==> src/rtl/riscv_fetch_pkg.sv <==
// Shared fetch-stage types: FSM states, queue entry layout and constants.
// Used by fetch_prefetch_queue and fetch_fifo.
package riscv_fetch_pkg;

    localparam int XLEN = 32;

    localparam logic [XLEN-1:0] NOP_INSTR = 32'h0000_0013;

    typedef enum logic [1:0] {
        ST_IDLE,
        ST_RUN,
        ST_FLUSH
    } fetch_state_e;

    typedef struct packed {
        logic [XLEN-1:0] instr;
        logic [XLEN-1:0] pc_plus4;
    } fetch_entry_t;

endpackage

==> src/rtl/fetch_fifo.sv <==
// Circular buffer for prefetched instructions.
// Power-of-two depth; clear wins over push/pop.
module fetch_fifo
    import riscv_fetch_pkg::*;
#(
    parameter int DEPTH = 4
) (
    input  logic                     clk,
    input  logic                     rst_n,
    input  logic                     push_i,
    input  logic [2*XLEN-1:0]        data_i,
    input  logic                     pop_i,
    input  logic                     clear_i,
    output logic [2*XLEN-1:0]        head_o,
    output logic [$clog2(DEPTH+1)-1:0] count_o
);

    localparam int AW = $clog2(DEPTH);
    localparam int CW = $clog2(DEPTH + 1);

    logic [AW-1:0]     wr_q;
    logic [AW-1:0]     rd_q;
    logic [CW-1:0]     cnt_q;
    logic [2*XLEN-1:0] mem_q [DEPTH];

    // Pointer and occupancy bookkeeping
    always_ff @(posedge clk or negedge rst_n) begin
        if (!rst_n) begin
            wr_q  <= '0;
            rd_q  <= '0;
            cnt_q <= '0;
        end else if (clear_i) begin
            wr_q  <= '0;
            rd_q  <= '0;
            cnt_q <= '0;
        end else begin
            if (push_i) wr_q <= wr_q + 1'b1;
            if (pop_i)  rd_q <= rd_q + 1'b1;
            if (push_i && !pop_i)
                cnt_q <= cnt_q + 1'b1;
            else if (pop_i && !push_i)
                cnt_q <= cnt_q - 1'b1;
        end
    end

    // Entry storage; contents are qualified by the count, so no reset
    always_ff @(posedge clk) begin
        if (push_i && !clear_i)
            mem_q[wr_q] <= data_i;
    end

    assign head_o  = mem_q[rd_q];
    assign count_o = cnt_q;

endmodule

==> src/rtl/fetch_prefetch_queue.sv <==
// Fetch front-end: sequential imem fetch with credit-limited prefetch queue.
// Define FETCH_QUEUE_BYPASS_EN to forward a response to decode in its arrival cycle.
module fetch_prefetch_queue
    import riscv_fetch_pkg::*;
#(
    parameter int          DEPTH    = 4,
    parameter logic [31:0] RESET_PC = 32'h0000_0000
) (
    input  logic        clk,
    input  logic        rst_n,
    output logic        imem_req,
    output logic [31:0] imem_addr,
    input  logic        imem_gnt,
    input  logic        imem_rvalid,
    input  logic [31:0] imem_rdata,
    input  logic        redirect,
    input  logic [31:0] redirect_pc,
    output logic        out_valid,
    input  logic        out_ready,
    output logic [31:0] out_instr,
    output logic [31:0] out_pc
);

    localparam int          CW      = $clog2(DEPTH + 1);
    localparam logic [CW:0] CREDITS = (CW+1)'(DEPTH);

    fetch_state_e      state_q;
    logic [31:0]       fetch_pc_q;
    logic [31:0]       rsp_pc_q;
    logic [CW-1:0]     outst_q;
    logic [CW-1:0]     disc_q;
    logic [CW-1:0]     disc_d;
    logic [CW-1:0]     pend;
    logic [CW-1:0]     occ;
    logic              has_head;
    logic              credit;
    logic              grant;
    logic              rsp_run;
    logic              byp;
    logic              push;
    logic              pop;
    fetch_entry_t      push_e;
    fetch_entry_t      head_e;
    logic [2*XLEN-1:0] head_raw;
    logic [31:0]       head_instr;
    logic [31:0]       head_pc;

    assign has_head  = (occ != '0);
    assign credit    = ({1'b0, occ} + {1'b0, outst_q}) < CREDITS;
    assign imem_req  = (state_q == ST_RUN) && !redirect && credit;
    assign imem_addr = fetch_pc_q;
    assign grant     = imem_req && imem_gnt;
    assign rsp_run   = (state_q == ST_RUN) && imem_rvalid && !redirect;

    assign head_e     = head_raw;
    assign head_instr = has_head ? head_e.instr : NOP_INSTR;
    assign head_pc    = has_head ? head_e.pc_plus4 : '0;

`ifdef FETCH_QUEUE_BYPASS_EN
    assign byp       = rsp_run && !has_head;
    assign out_valid = has_head || byp;
    assign out_instr = byp ? imem_rdata : head_instr;
    assign out_pc    = byp ? rsp_pc_q + 32'd4 : head_pc;
`else
    assign byp       = 1'b0;
    assign out_valid = has_head;
    assign out_instr = head_instr;
    assign out_pc    = head_pc;
`endif

    assign push            = rsp_run && !(byp && out_ready);
    assign pop             = has_head && out_ready;
    assign push_e.instr    = imem_rdata;
    assign push_e.pc_plus4 = rsp_pc_q + 32'd4;

    fetch_fifo #(
        .DEPTH   (DEPTH)
    ) u_fifo (
        .clk     (clk),
        .rst_n   (rst_n),
        .push_i  (push),
        .data_i  (push_e),
        .pop_i   (pop),
        .clear_i (redirect),
        .head_o  (head_raw),
        .count_o (occ)
    );

    // Responses still owed by memory after a redirect, less one arriving now
    always_comb begin
        pend   = (state_q == ST_FLUSH) ? disc_q : outst_q;
        disc_d = pend - CW'(imem_rvalid);
        if (pend == '0) disc_d = '0;
    end

    // Control FSM with fetch PC, response PC and credit counters
    always_ff @(posedge clk or negedge rst_n) begin
        if (!rst_n) begin
            state_q    <= ST_IDLE;
            fetch_pc_q <= RESET_PC;
            rsp_pc_q   <= RESET_PC;
            outst_q    <= '0;
            disc_q     <= '0;
        end else if (redirect) begin
            fetch_pc_q <= redirect_pc & 32'hFFFF_FFFC;
            rsp_pc_q   <= redirect_pc & 32'hFFFF_FFFC;
            outst_q    <= '0;
            disc_q     <= disc_d;
            state_q    <= (disc_d != '0) ? ST_FLUSH : ST_RUN;
        end else begin
            unique case (state_q)
                ST_IDLE: state_q <= ST_RUN;
                ST_RUN: begin
                    if (grant)       fetch_pc_q <= fetch_pc_q + 32'd4;
                    if (imem_rvalid) rsp_pc_q   <= rsp_pc_q + 32'd4;
                    outst_q <= outst_q + CW'(grant) - CW'(imem_rvalid);
                end
                ST_FLUSH: begin
                    if (imem_rvalid) begin
                        disc_q <= disc_q - 1'b1;
                        if (disc_q == CW'(1)) state_q <= ST_RUN;
                    end
                end
                default: state_q <= ST_IDLE;
            endcase
        end
    end

endmodule

==> config.mk <==
export PLATFORM = ihp-sg13g2
export DESIGN_NAME = fetch_prefetch_queue
export DESIGN_NICKNAME = d
export VERILOG_FILES = /design/src/rtl/riscv_fetch_pkg.sv /design/src/rtl/fetch_fifo.sv /design/src/rtl/fetch_prefetch_queue.sv
export SDC_FILE = /design/constraint.sdc
export NUM_CORES = 1
export LEC_CHECK = 0
export BUFFER_PORTS_ARGS = -buffer_cell sg13g2_buf_2
export CAP_MARGIN = 15
export CORE_MARGIN = 20
export CORE_UTILIZATION = 30
export DETAILED_ROUTE_END_ITERATION = 6
export PLACE_DENSITY = 0.58
export SLEW_MARGIN = 20
export SYNTH_ARGS = -nofsm -noshare
export SYNTH_HDL_FRONTEND = slang
export SYNTH_SLANG_ARGS = --single-unit
==> constraint.sdc <==
create_clock -name clk -period 3.3 [get_ports clk]
set_input_delay 0 -clock clk [delete_from_list [all_inputs] [get_ports clk]]
set_output_delay 0 -clock clk [all_outputs]
set_load 0.005 [all_outputs]
Word-level counts from Yosys, hierarchy flattened. Memories as Yosys holds them, arrays and structs flattened. Cells that the tools add are included.

Word-level logic and storage cells: 83. Bits in registers: 79. Memories kept: 1. Memory bits (writable): 256. Output and inout bits: 98.

Memory list: u_fifo.mem_q (words 4, bits a word 64, read ports 1, clocked after memory_dff 0, wr ports 1, RTL line fetch_fifo.sv:24) `logic [2*XLEN-1:0] mem_q [DEPTH];`.

Magnitude comparators: 1. Equality and inequality tests: 6. Reduce and logical (&&, ||, !) cells: 27. Multiplexer cells: 29. Add/subtract/negate cells: 11.

Operators by type and width (number): two-way mux 32 bit (8); adder 32 x 3 -> 32 bit (second input constant) (2); two-way mux 3 bit (10); two-way mux 2 bit (8); nonzero test 2 bit (6); logical AND 1 bit (9); nonzero test 3 bit (3); case mux 2 bit (3 select lines) (1); AND reduction 2 bit (3); subtractor 3 x 1 -> 3 bit (2); subtractor 3 x 1 -> 3 bit (second input constant) (2); adder 2 x 1 -> 2 bit (second input constant) (2); adder 3 x 3 -> 4 bit (1); less-than comparator 4 x 3 -> 1 bit (second input constant) (1); adder 3 x 1 -> 3 bit (1); adder 3 x 1 -> 3 bit (second input constant) (1); equality test 3 x 1 -> 1 bit (second input constant) (1); zero test 1 bit (3); zero test 3 bit (1); != test 3 x 2 -> 1 bit (second input constant) (1); != test 3 bit (second input constant) (1); AND reduction 3 bit (1); equality test 2 x 1 -> 1 bit (second input constant) (1); equality test 2 bit (second input constant) (1); other kinds (3) (4).

Logic depth before layout (Yosys ltp). Gate-level depths: netlist (run 1).

Word-level depth: 8. Depth in mapped cells: 9. Mapped depth without buffers: 5.

Modules after synthesis. Synthesis (run 1) repeated with hierarchy kept, for this count alone.

Cell total of the unflattened synthesis: 1276. Area total of the unflattened synthesis: 30726.6 um2.

By module, submodules not included: fetch_fifo (sequential area each 12884.1 um2, area each 21709.3 um2, times used 1, cells an instance 662); fetch_prefetch_queue (sequential area each 3331.2 um2, area each 9017.3 um2, times used 1, cells an instance 614).

Worst setup path before layout (run 1). Ideal clock, no wire load.

Kind: register -> register. Start: reg rsp_pc_q[13]. End: reg rsp_pc_q[26]. Clock period less this slack: 1.353 ns. Library setup time: 0.117 ns. Setup slack: 1.947 ns. Arrival time: 1.236 ns. Cell stages (with the launch flop): 10. Cells stage by stage: dfrbpq_1 > buf_8 > nand4_1 > buf_2 > or4_1 > buf_4 > buf_4 > nor4_1 > xor2_1 > mux2_1.

Word-level cells in the longest chain between the ends: 4.

Ends and longest elaborated chain: start: declaration (RTL line fetch_prefetch_queue.sv:29) `logic [31:0] rsp_pc_q;`; start signal: assignment (RTL line fetch_prefetch_queue.sv:106) `rsp_pc_q <= redirect_pc & 32'hFFFF_FFFC;`; start signal: assignment (RTL line fetch_prefetch_queue.sv:115) `if (imem_rvalid) rsp_pc_q <= rsp_pc_q + 32'd4;`; adder 32 x 3 -> 32 bit (RTL line fetch_prefetch_queue.sv:115); two-way mux 32 bit (RTL line fetch_prefetch_queue.sv:115); two-way mux 32 bit (RTL line fetch_prefetch_queue.sv:111) `unique case (state_q)`; two-way mux 32 bit (RTL line fetch_prefetch_queue.sv:104) `end else if (redirect) begin`.

Every way passes these cells. The select of a mux whose other input is x is not followed. A chain may end at the register's enable or synchronous reset.

Final worst setup path (run 1).
Start: reg u_fifo.cnt_q[2] (netlist: u_fifo.count_o[2]). End: out out_instr[7].

Word-level cells in the longest chain between the ends: 2.

Ends and longest elaborated chain: start: declaration (RTL line fetch_fifo.sv:23) `logic [CW-1:0] cnt_q;`; start signal: assignment (RTL line fetch_fifo.sv:40) `cnt_q <= cnt_q + 1'b1;`; start signal: assignment (RTL line fetch_fifo.sv:42) `cnt_q <= cnt_q - 1'b1;`; nonzero test 3 bit (RTL line fetch_prefetch_queue.sv:48) `assign has_head = (occ != '0);`; two-way mux 32 bit (RTL line fetch_prefetch_queue.sv:56) `assign head_instr = has_head ? head_e.instr : NOP_INSTR;`; end: declaration (RTL line fetch_prefetch_queue.sv:20) `output logic [31:0] out_instr,`.

Every way passes these cells.

==> results.md, run 1 <==
- Initial DRC count: 488
- Layout Area Growth over Synthesis: 23.21%
- Outcome: finished clean
- Sw Share: 0.2081
- Final period util: 0.6179
- Reg clk slew, reported paths: 20 ps
- Final min period: about 2000 ps
- Hold crit path type: primary input to flip-flop
- RSZ-0062 raised after global routing: false
- Max Cap Viol: 0
- Max-fanout violation count: 0
- Root Buffer: buf_16
- Syn Inst Count: 1413
- Vias: 11430
- Vias in the first global route: 12600
- First-pass GRT wire length: 86.36 mm
- Total track usage: 0.05899
- DIE AREA: 123900 um2
- Final core utilization: 0.3774
- Cts bufs inserted: 50
- Power Internal: 11.41 mW
- Nets: between 2000 and 2500
- Metal3 wire length: between 30 and 40 mm
- Pre-CTS setup slack: roughly 1300 ps
- Final Max Tran Viols: 0
- I/O pin count: ~170
- Total core area: about 95000 um2
- Grt ovf: 0
- Max IR drop VDD: 4160 uV
- Placement Rows: 81
- Layout cell share with drive strength beyond 1: 0.1151
- Die W: 352.0 um
- Crit path max fanout: 8
- Slew HR: 0.6903
- Clock tree from TritonCTS: built
- Max clock buf depth: 3
- Post-Route WL: between 50 and 60 mm
- Seq/Total Area, Yosys: 0.5417
- GP Congestion: 0.5263
- Simple-gate share of the synthesized area: 0.1314
- Port Buffer Count: 161
- Final worst slack: between 1000 and 1500 ps
- Yosys top cell by area: dfrbpq_1
- CP required: 3300 ps
- Post-DRT Antenna Nets: 0
- Net load switching power: 2.999 mW
- Worst-Skew Late Latency: 280 ps
- Initial antenna violation count: 0
- Startpoint types: flip-flop
- Detailed placement HPWL: 43.84 mm
- Combinational power share: 0.198
- WL/cell: 28.95 um
- LEAKAGE: 3945 nW
- Largest cells by area after synthesis: dfrbpq_1 (54%), mux2_1 (10%), mux4_1 (8.1%)
- Pwr dens: 400.4 nW/um2
- Clock sinks: 323
- Fmax: 490.4 MHz
- Layout Skew: 14.43 ps
- Sequential Power Share: 0.541
- WP data arrival: 2040 ps
- Initial Util: 0.3063
- Tap Count: 0
- Main combinational cell family by area after synthesis: multiplexers
- Largest net degree at the start of global routing: 9
- Final hold vios: 0
- Final setup fails: 0
- Compound-Gate Fraction of Synth Area: 0.06241
- DRT Pass-1 Iters: 4
- Clock network fraction of total power: 0.261
- CP Capture Type: output pin
- Syn avg cell area: 20.67 um2
- Flop2flop setup slack: ~1300 ps
- Synth unique cells: 34
- Synth Register Bits: 323
- # diodes: 0
- Post-cts gate resize count: 0
- Yosys top cell area share: 0.5417
- Critical path class: flip-flop to output pin
- CTS H-tree lvls: 3
- WL Metal2: 24.80 mm
- Setup TNS: 0 ps
- Vias per cell: approximately 5.8
- Synthesized area: about 29000 um2
- Die Ht: 352.0 um
- DRC: 0
- Tightest Pin Transition: between 700 and 800 ps
- Metal4 routed WL: 623 um
- Mux cell area share after synthesis: 0.1821
- Area share of xor/xnor cells in the synthesized design: 0.03627
- Yosys Warn Count: 1
-- path summary, 6_finish.rpt --
path / endpoint / cells past startpoint / start
setup / recovery: out_instr[7] / 7 / u_fifo.count_o[2]
hold / removal: u_fifo.count_o[2] / 4 / imem_rvalid
setup reg to reg: u_fifo.mem_q[0][19] / 6 / rsp_pc_q[11]
hold reg to reg: u_fifo.mem_q[0][16] / 2 / u_fifo.mem_q[0][16]
max in group asynchronous: rsp_pc_q[14] / 5 / rst_n
min in group asynchronous: outst_q[2] / 2 / rst_n
-- synthesized netlist by cell type --
master	count
a21o_1	7
a21oi_1	137
a221oi_1	2
a22oi_1	10
and2_1	72
and3_1	8
and4_1	11
buf_1	68
buf_2	48
buf_4	8
buf_8	6
dfrbpq_1	323
inv_1	27
mux2_1	163
mux4_1	62
nand2_1	47
nand2b_1	14
nand3_1	37
nand3b_1	5
nand4_1	17
nor2_1	152
nor2b_1	13
nor3_1	25
nor3_2	1
nor4_1	24
nor4_2	1
o21ai_1	39
or2_1	6
or3_1	2
or4_1	3
tiehi	1
tielo	1
xnor2_1	38
xor2_1	35
-- worst max-delay path, cell delays in order (launching register included) --
cell	delay, ps
dfrbpq_1	210
nor3_1	440
inv_1	380
buf_1	240
buf_1	160
buf_1	150
and2_1	100
buf_2	80
-- per-stage QoR --
stage / cells / cell area [um2] / power, mW / hold WS (ps)
2_1_floorplan: 1663 / 31030 / 9.654 / 97.01
3_3_place_gp: 1833 / 32320 / 10.60 / 192.3
3_5_place_dp: 1833 / 32320 / 10.69 / 191.2
4_1_cts: 1955 / 35990 / 14.52 / 20.54
5_1_grt: 1955 / 35990 / 15.04 / 16.00
6_report: 1955 / 35990 / 14.41 / 47.54
-- power groups by stage --
stage | registers (mW) | logic [mW] | clock network, mW
after floorplan | 7.62 | 2.03 | 0
after global placement | 7.79 | 2.81 | 0
after detailed placement | 7.83 | 2.85 | 0
after CTS | 7.79 | 2.92 | 3.81
after global routing | 7.90 | 3.19 | 3.95
final | 7.79 | 2.86 | 3.76
-- kinds of logic (layout without fill, tap and decap cells) --
logic type      Yosys count  in the layout
mux                     225            225
buf+inv                 157            449
flops                   323            323
xor+xnor                 73             73
compound gates          195            195
simple gates            438            438
other cells               2            252
-- cell type report --
cell class / instances / area, um2
tie: 252 / 1829
timing repair buffer: 364 / 3522
inverter: 27 / 147.0
sequential: 323 / 15820
multi-input combinational: 931 / 12040
clock buffer: 58 / 2631
fill: 5827 / 59390
-- state kept, by name, summed over array words and instances, names as in the netlist --
name and flops:
outst_q 3, imem_addr 30, disc_q 3, rsp_pc_q 30, state_q 2, u_fifo.wr_q 2
u_fifo.mem_q 248, u_fifo.rd_q 2, u_fifo.count_o 3
-- what timing repair did --
| item | in CTS | in global routing |
|---|---|---|
| setup endpoints to repair | 0 | 0 |
| hold buffers | 64 | 0 |
| setup buffers | 0 | 0 |
| hold endpoints to repair | 192 | 0 |
-- routing by layer --
metal	up-vias	part of all wire	global-route usage
Metal1	6094	-	-
Metal2	5235	0.44	0.1181
Metal3	98	0.55	0.1171
Metal4	0	0.011	0
Metal5	-	0	0
-- cells in the final DEF, fill, tap and decap left out, types with 37 or more instances in the layout --
| master | instances |
|---|---|
| nor2_1 | 152 |
| nand3_1 | 37 |
| dfrbpq_1 | 323 |
| mux4_1 | 62 |
| buf_16 | 58 |
| tiehi | 248 |
| mux2_1 | 163 |
| and2_1 | 72 |
| xnor2_1 | 38 |
| a21oi_1 | 137 |
| buf_2 | 165 |
| dlygate4sd3_1 | 64 |
| o21ai_1 | 39 |
| nand2_1 | 47 |
| buf_1 | 135 |
Note: power is estimated with default switching activity, not from simulation.
==> inputs of run 2 (changes only) <==
==> constraint.sdc (replaced) <==
create_clock -name clk -period 2 [get_ports clk]
set_input_delay 0 -clock clk [delete_from_list [all_inputs] [get_ports clk]]
set_output_delay 0 -clock clk [all_outputs]
set_load 0.005 [all_outputs]
==> run 2 against run 1 <==
Compared with the run above:
- final cell count increased by 0.92%
- register-to-register slack got worse by 890 ps
- via count decreased by 0.39%
- clock power increased by 66%
- worst setup slack got worse by 870 ps
- first-iteration DRC count decreased by 6.4%
- final area increased by 0.77%
- core utilization increased by 0.29 points
- clock skew decreased by 6.1 ps
- largest power group unchanged
==> results.md, run 2 (same netlist as run 1, synthesis figures left out) <==
- Grt ovf: 0 (unchanged)
- Setup TNS: 0 ps (unchanged)
- Startpoint types: flip-flop
- DIE AREA: 123900 um2 (unchanged)
- Clock tree from TritonCTS: built
- Layout cell share with drive strength beyond 1: 0.1298 (+0.01466)
- Die Ht: 352.0 um (unchanged)
- Layout Area Growth over Synthesis: 24.16%
- Clock sinks: 323 (unchanged)
- Outcome: finished clean
- Max clock buf depth: 3 (unchanged)
- Tap Count: 0 (unchanged)
- Post-DRT Antenna Nets: 0 (unchanged)
- Commonest non-fill, non-tap cell in the layout: dfrbpq_1
- Postcts setup bufs: 0 (unchanged)
- WL/cell: 29.13 um (+0.61%)
- Post-Route WL: 57.47 mm (+1.5%)
- Crit path max fanout: 8 (unchanged)
- Hold_sp: redirect_pc[31]
- Vias in the first global route: 12680 (+0.63%)
- Initial Util: 0.3063 (unchanged)
- DRC: 0 (unchanged)
- Flop2flop setup slack: 390 ps (-890 ps)
- Dpl cell area: 32610 um2 (+0.90%)
- Detailed placement HPWL: 44.49 mm (+1.5%)
- RSZ-0062 raised after global routing: false
- WHS Endpoint: imem_addr[31]
- Final hold vios: 0 (unchanged)
- CP Capture Type: flip-flop
- Commonest non-fill, non-tap cells in the layout: dfrbpq_1 (323), tiehi (248), buf_2 (188)
- Pwr dens: 657.9 nW/um2 (+64%)
- Final min period: around 1600 ps
- Reg2reg end: u_fifo.mem_q[0][45]
- Critical path class: flip-flop to flip-flop
- LEAKAGE: 3933 nW (-0.31%)
- Hold path cells: 4 (unchanged)
- Initial antenna violation count: 0 (unchanged)
- I/O pin count: 168 (unchanged)
- # diodes: 0 (unchanged)
- Layout Skew: 8.333 ps (-6.097 ps)
- Design area: 36270 um2 (+0.77%)
- Top Family by Delay on Critical Path: simple AND/OR/NAND/NOR gates
- Final period util: 0.8069
- RR Startpoint: state_q[1]
- Worst path cell trace: nand3b_1, nor3_1, and2_1, buf_8, buf_1, mux2_1
- Reg clk slew, reported paths: 30 ps (about the same)
- Root Buffer: buf_16
- Largest Register: u_fifo.mem_q
- Cts bufs inserted: 50 (unchanged)
- Total track usage: 0.06018 (+0.001195)
- Die W: 352.0 um (unchanged)
- Final setup fails: 0 (unchanged)
- Hold crit path type: primary input to flip-flop
- CTS H-tree lvls: 3 (unchanged)
- Total core area: 95380 um2 (unchanged)
- First-pass GRT wire length: 87.71 mm (+1.6%)
- Largest net degree at the start of global routing: 9 (unchanged)
- Slowest-stage cell, CP: nand3b_1
- Vias: 11380 (-0.39%)
- Worst-Skew Late Latency: 280 ps (about the same)
- Nets: 2037 (+0.89%)
- Max IR drop VDD: 10190 uV (+140%)
- Max Cap Viol: 0 (unchanged)
- Vias per cell: 5.769 (-1.3%)
- DRT Pass-1 Iters: 4 (unchanged)
- Crit path largest cell delay: 300 ps (-140 ps)
- Largest register FFs: 248 (unchanged)
- GP Congestion: 0.5250 (-0.25%)
- Final Max Tran Viols: 0 (unchanged)
- Max-fanout violation count: 0 (unchanged)
- WP buf/inv: 2 (-3)
- Port Buffer Count: 161 (unchanged)
- Slew HR: 0.8263 (+0.1360)
- Worst-case reg-to-reg path depth: 6 (unchanged)
- Fmax: 619.7 MHz
- Tightest Pin Transition: 435.4 ps (-341.0 ps)
- Initial DRC count: 457 (-6.4%)
- WP data arrival: 1770 ps (-270 ps)
- CP required: 2160 ps (-1140 ps)
- Final hold slack: 31.30 ps (-16.24 ps)
- Placement Rows: 81 (unchanged)
run 2: where the power goes:
part / internal [mW] / total, mW / switching [mW]
logic: 2.68 / 4.76 / 2.08
clock network: 4.21 / 6.23 / 2.02
registers: 12.0 / 12.9 / 0.901
total: 18.9 / 23.9 / 5.00
run 2: how the worst max path moves through the flow:
stage	start	cells past startpoint	to	slack [ps]
final	state_q[1]	6	u_fifo.mem_q[0][45]	390
after global routing	u_fifo.count_o[2]	6	out_pc[14]	120
after CTS	u_fifo.count_o[2]	6	out_pc[16]	220
after detailed placement	state_q[1]	6	u_fifo.mem_q[0][45]	330
after global placement	state_q[1]	6	u_fifo.mem_q[0][44]	390
after floorplan	rsp_pc_q[13]	9	rsp_pc_q[26]	650
run 2: final cells by class:
| type | count | area (um2) |
|---|---|---|
| Clock buffer | 58 | 2631 |
| Fill cell | 5830 | 59110 |
| Inverter | 27 | 147.0 |
| Multi-Input combinational cell | 931 | 12040 |
| Sequential cell | 323 | 15820 |
| Tie cell | 252 | 1829 |
| Timing Repair Buffer | 382 | 3798 |
run 2: per-layer routing:
layer	routed length [um]	track usage	part of all wire	up-vias
Metal5	0	0	0	-
Metal4	597	0	0.010	0
Metal3	30980	0.1191	0.54	96
Metal2	25890	0.1210	0.45	5157
Metal1	-	-	-	6130
run 2: stage by stage:
step	util	setup WS (ps)	power, mW	instances
detailed placement	0.3419	332.9	17.70	1852
global route	0.3802	115.3	24.92	1973
finish	0.3802	386.3	23.86	1973
global placement	0.3419	394.2	17.54	1852
floorplan	-	646.9	15.93	1663
CTS	0.3802	216.6	24.06	1973
run 2: worst reg2reg max path: stages (launching register included):
cell,delay (ps)
dfrbpq_1,200
nand3b_1,300
nor3_1,190
and2_1,210
buf_8,120
buf_1,250
mux2_1,230
run 2: repair_timing:
| action | 4_1_cts | 5_1_grt |
|---|---|---|
| hold endpoints to repair | 191 | 0 |
| resized for setup | 0 | 0 |
| hold buffers | 63 | 0 |
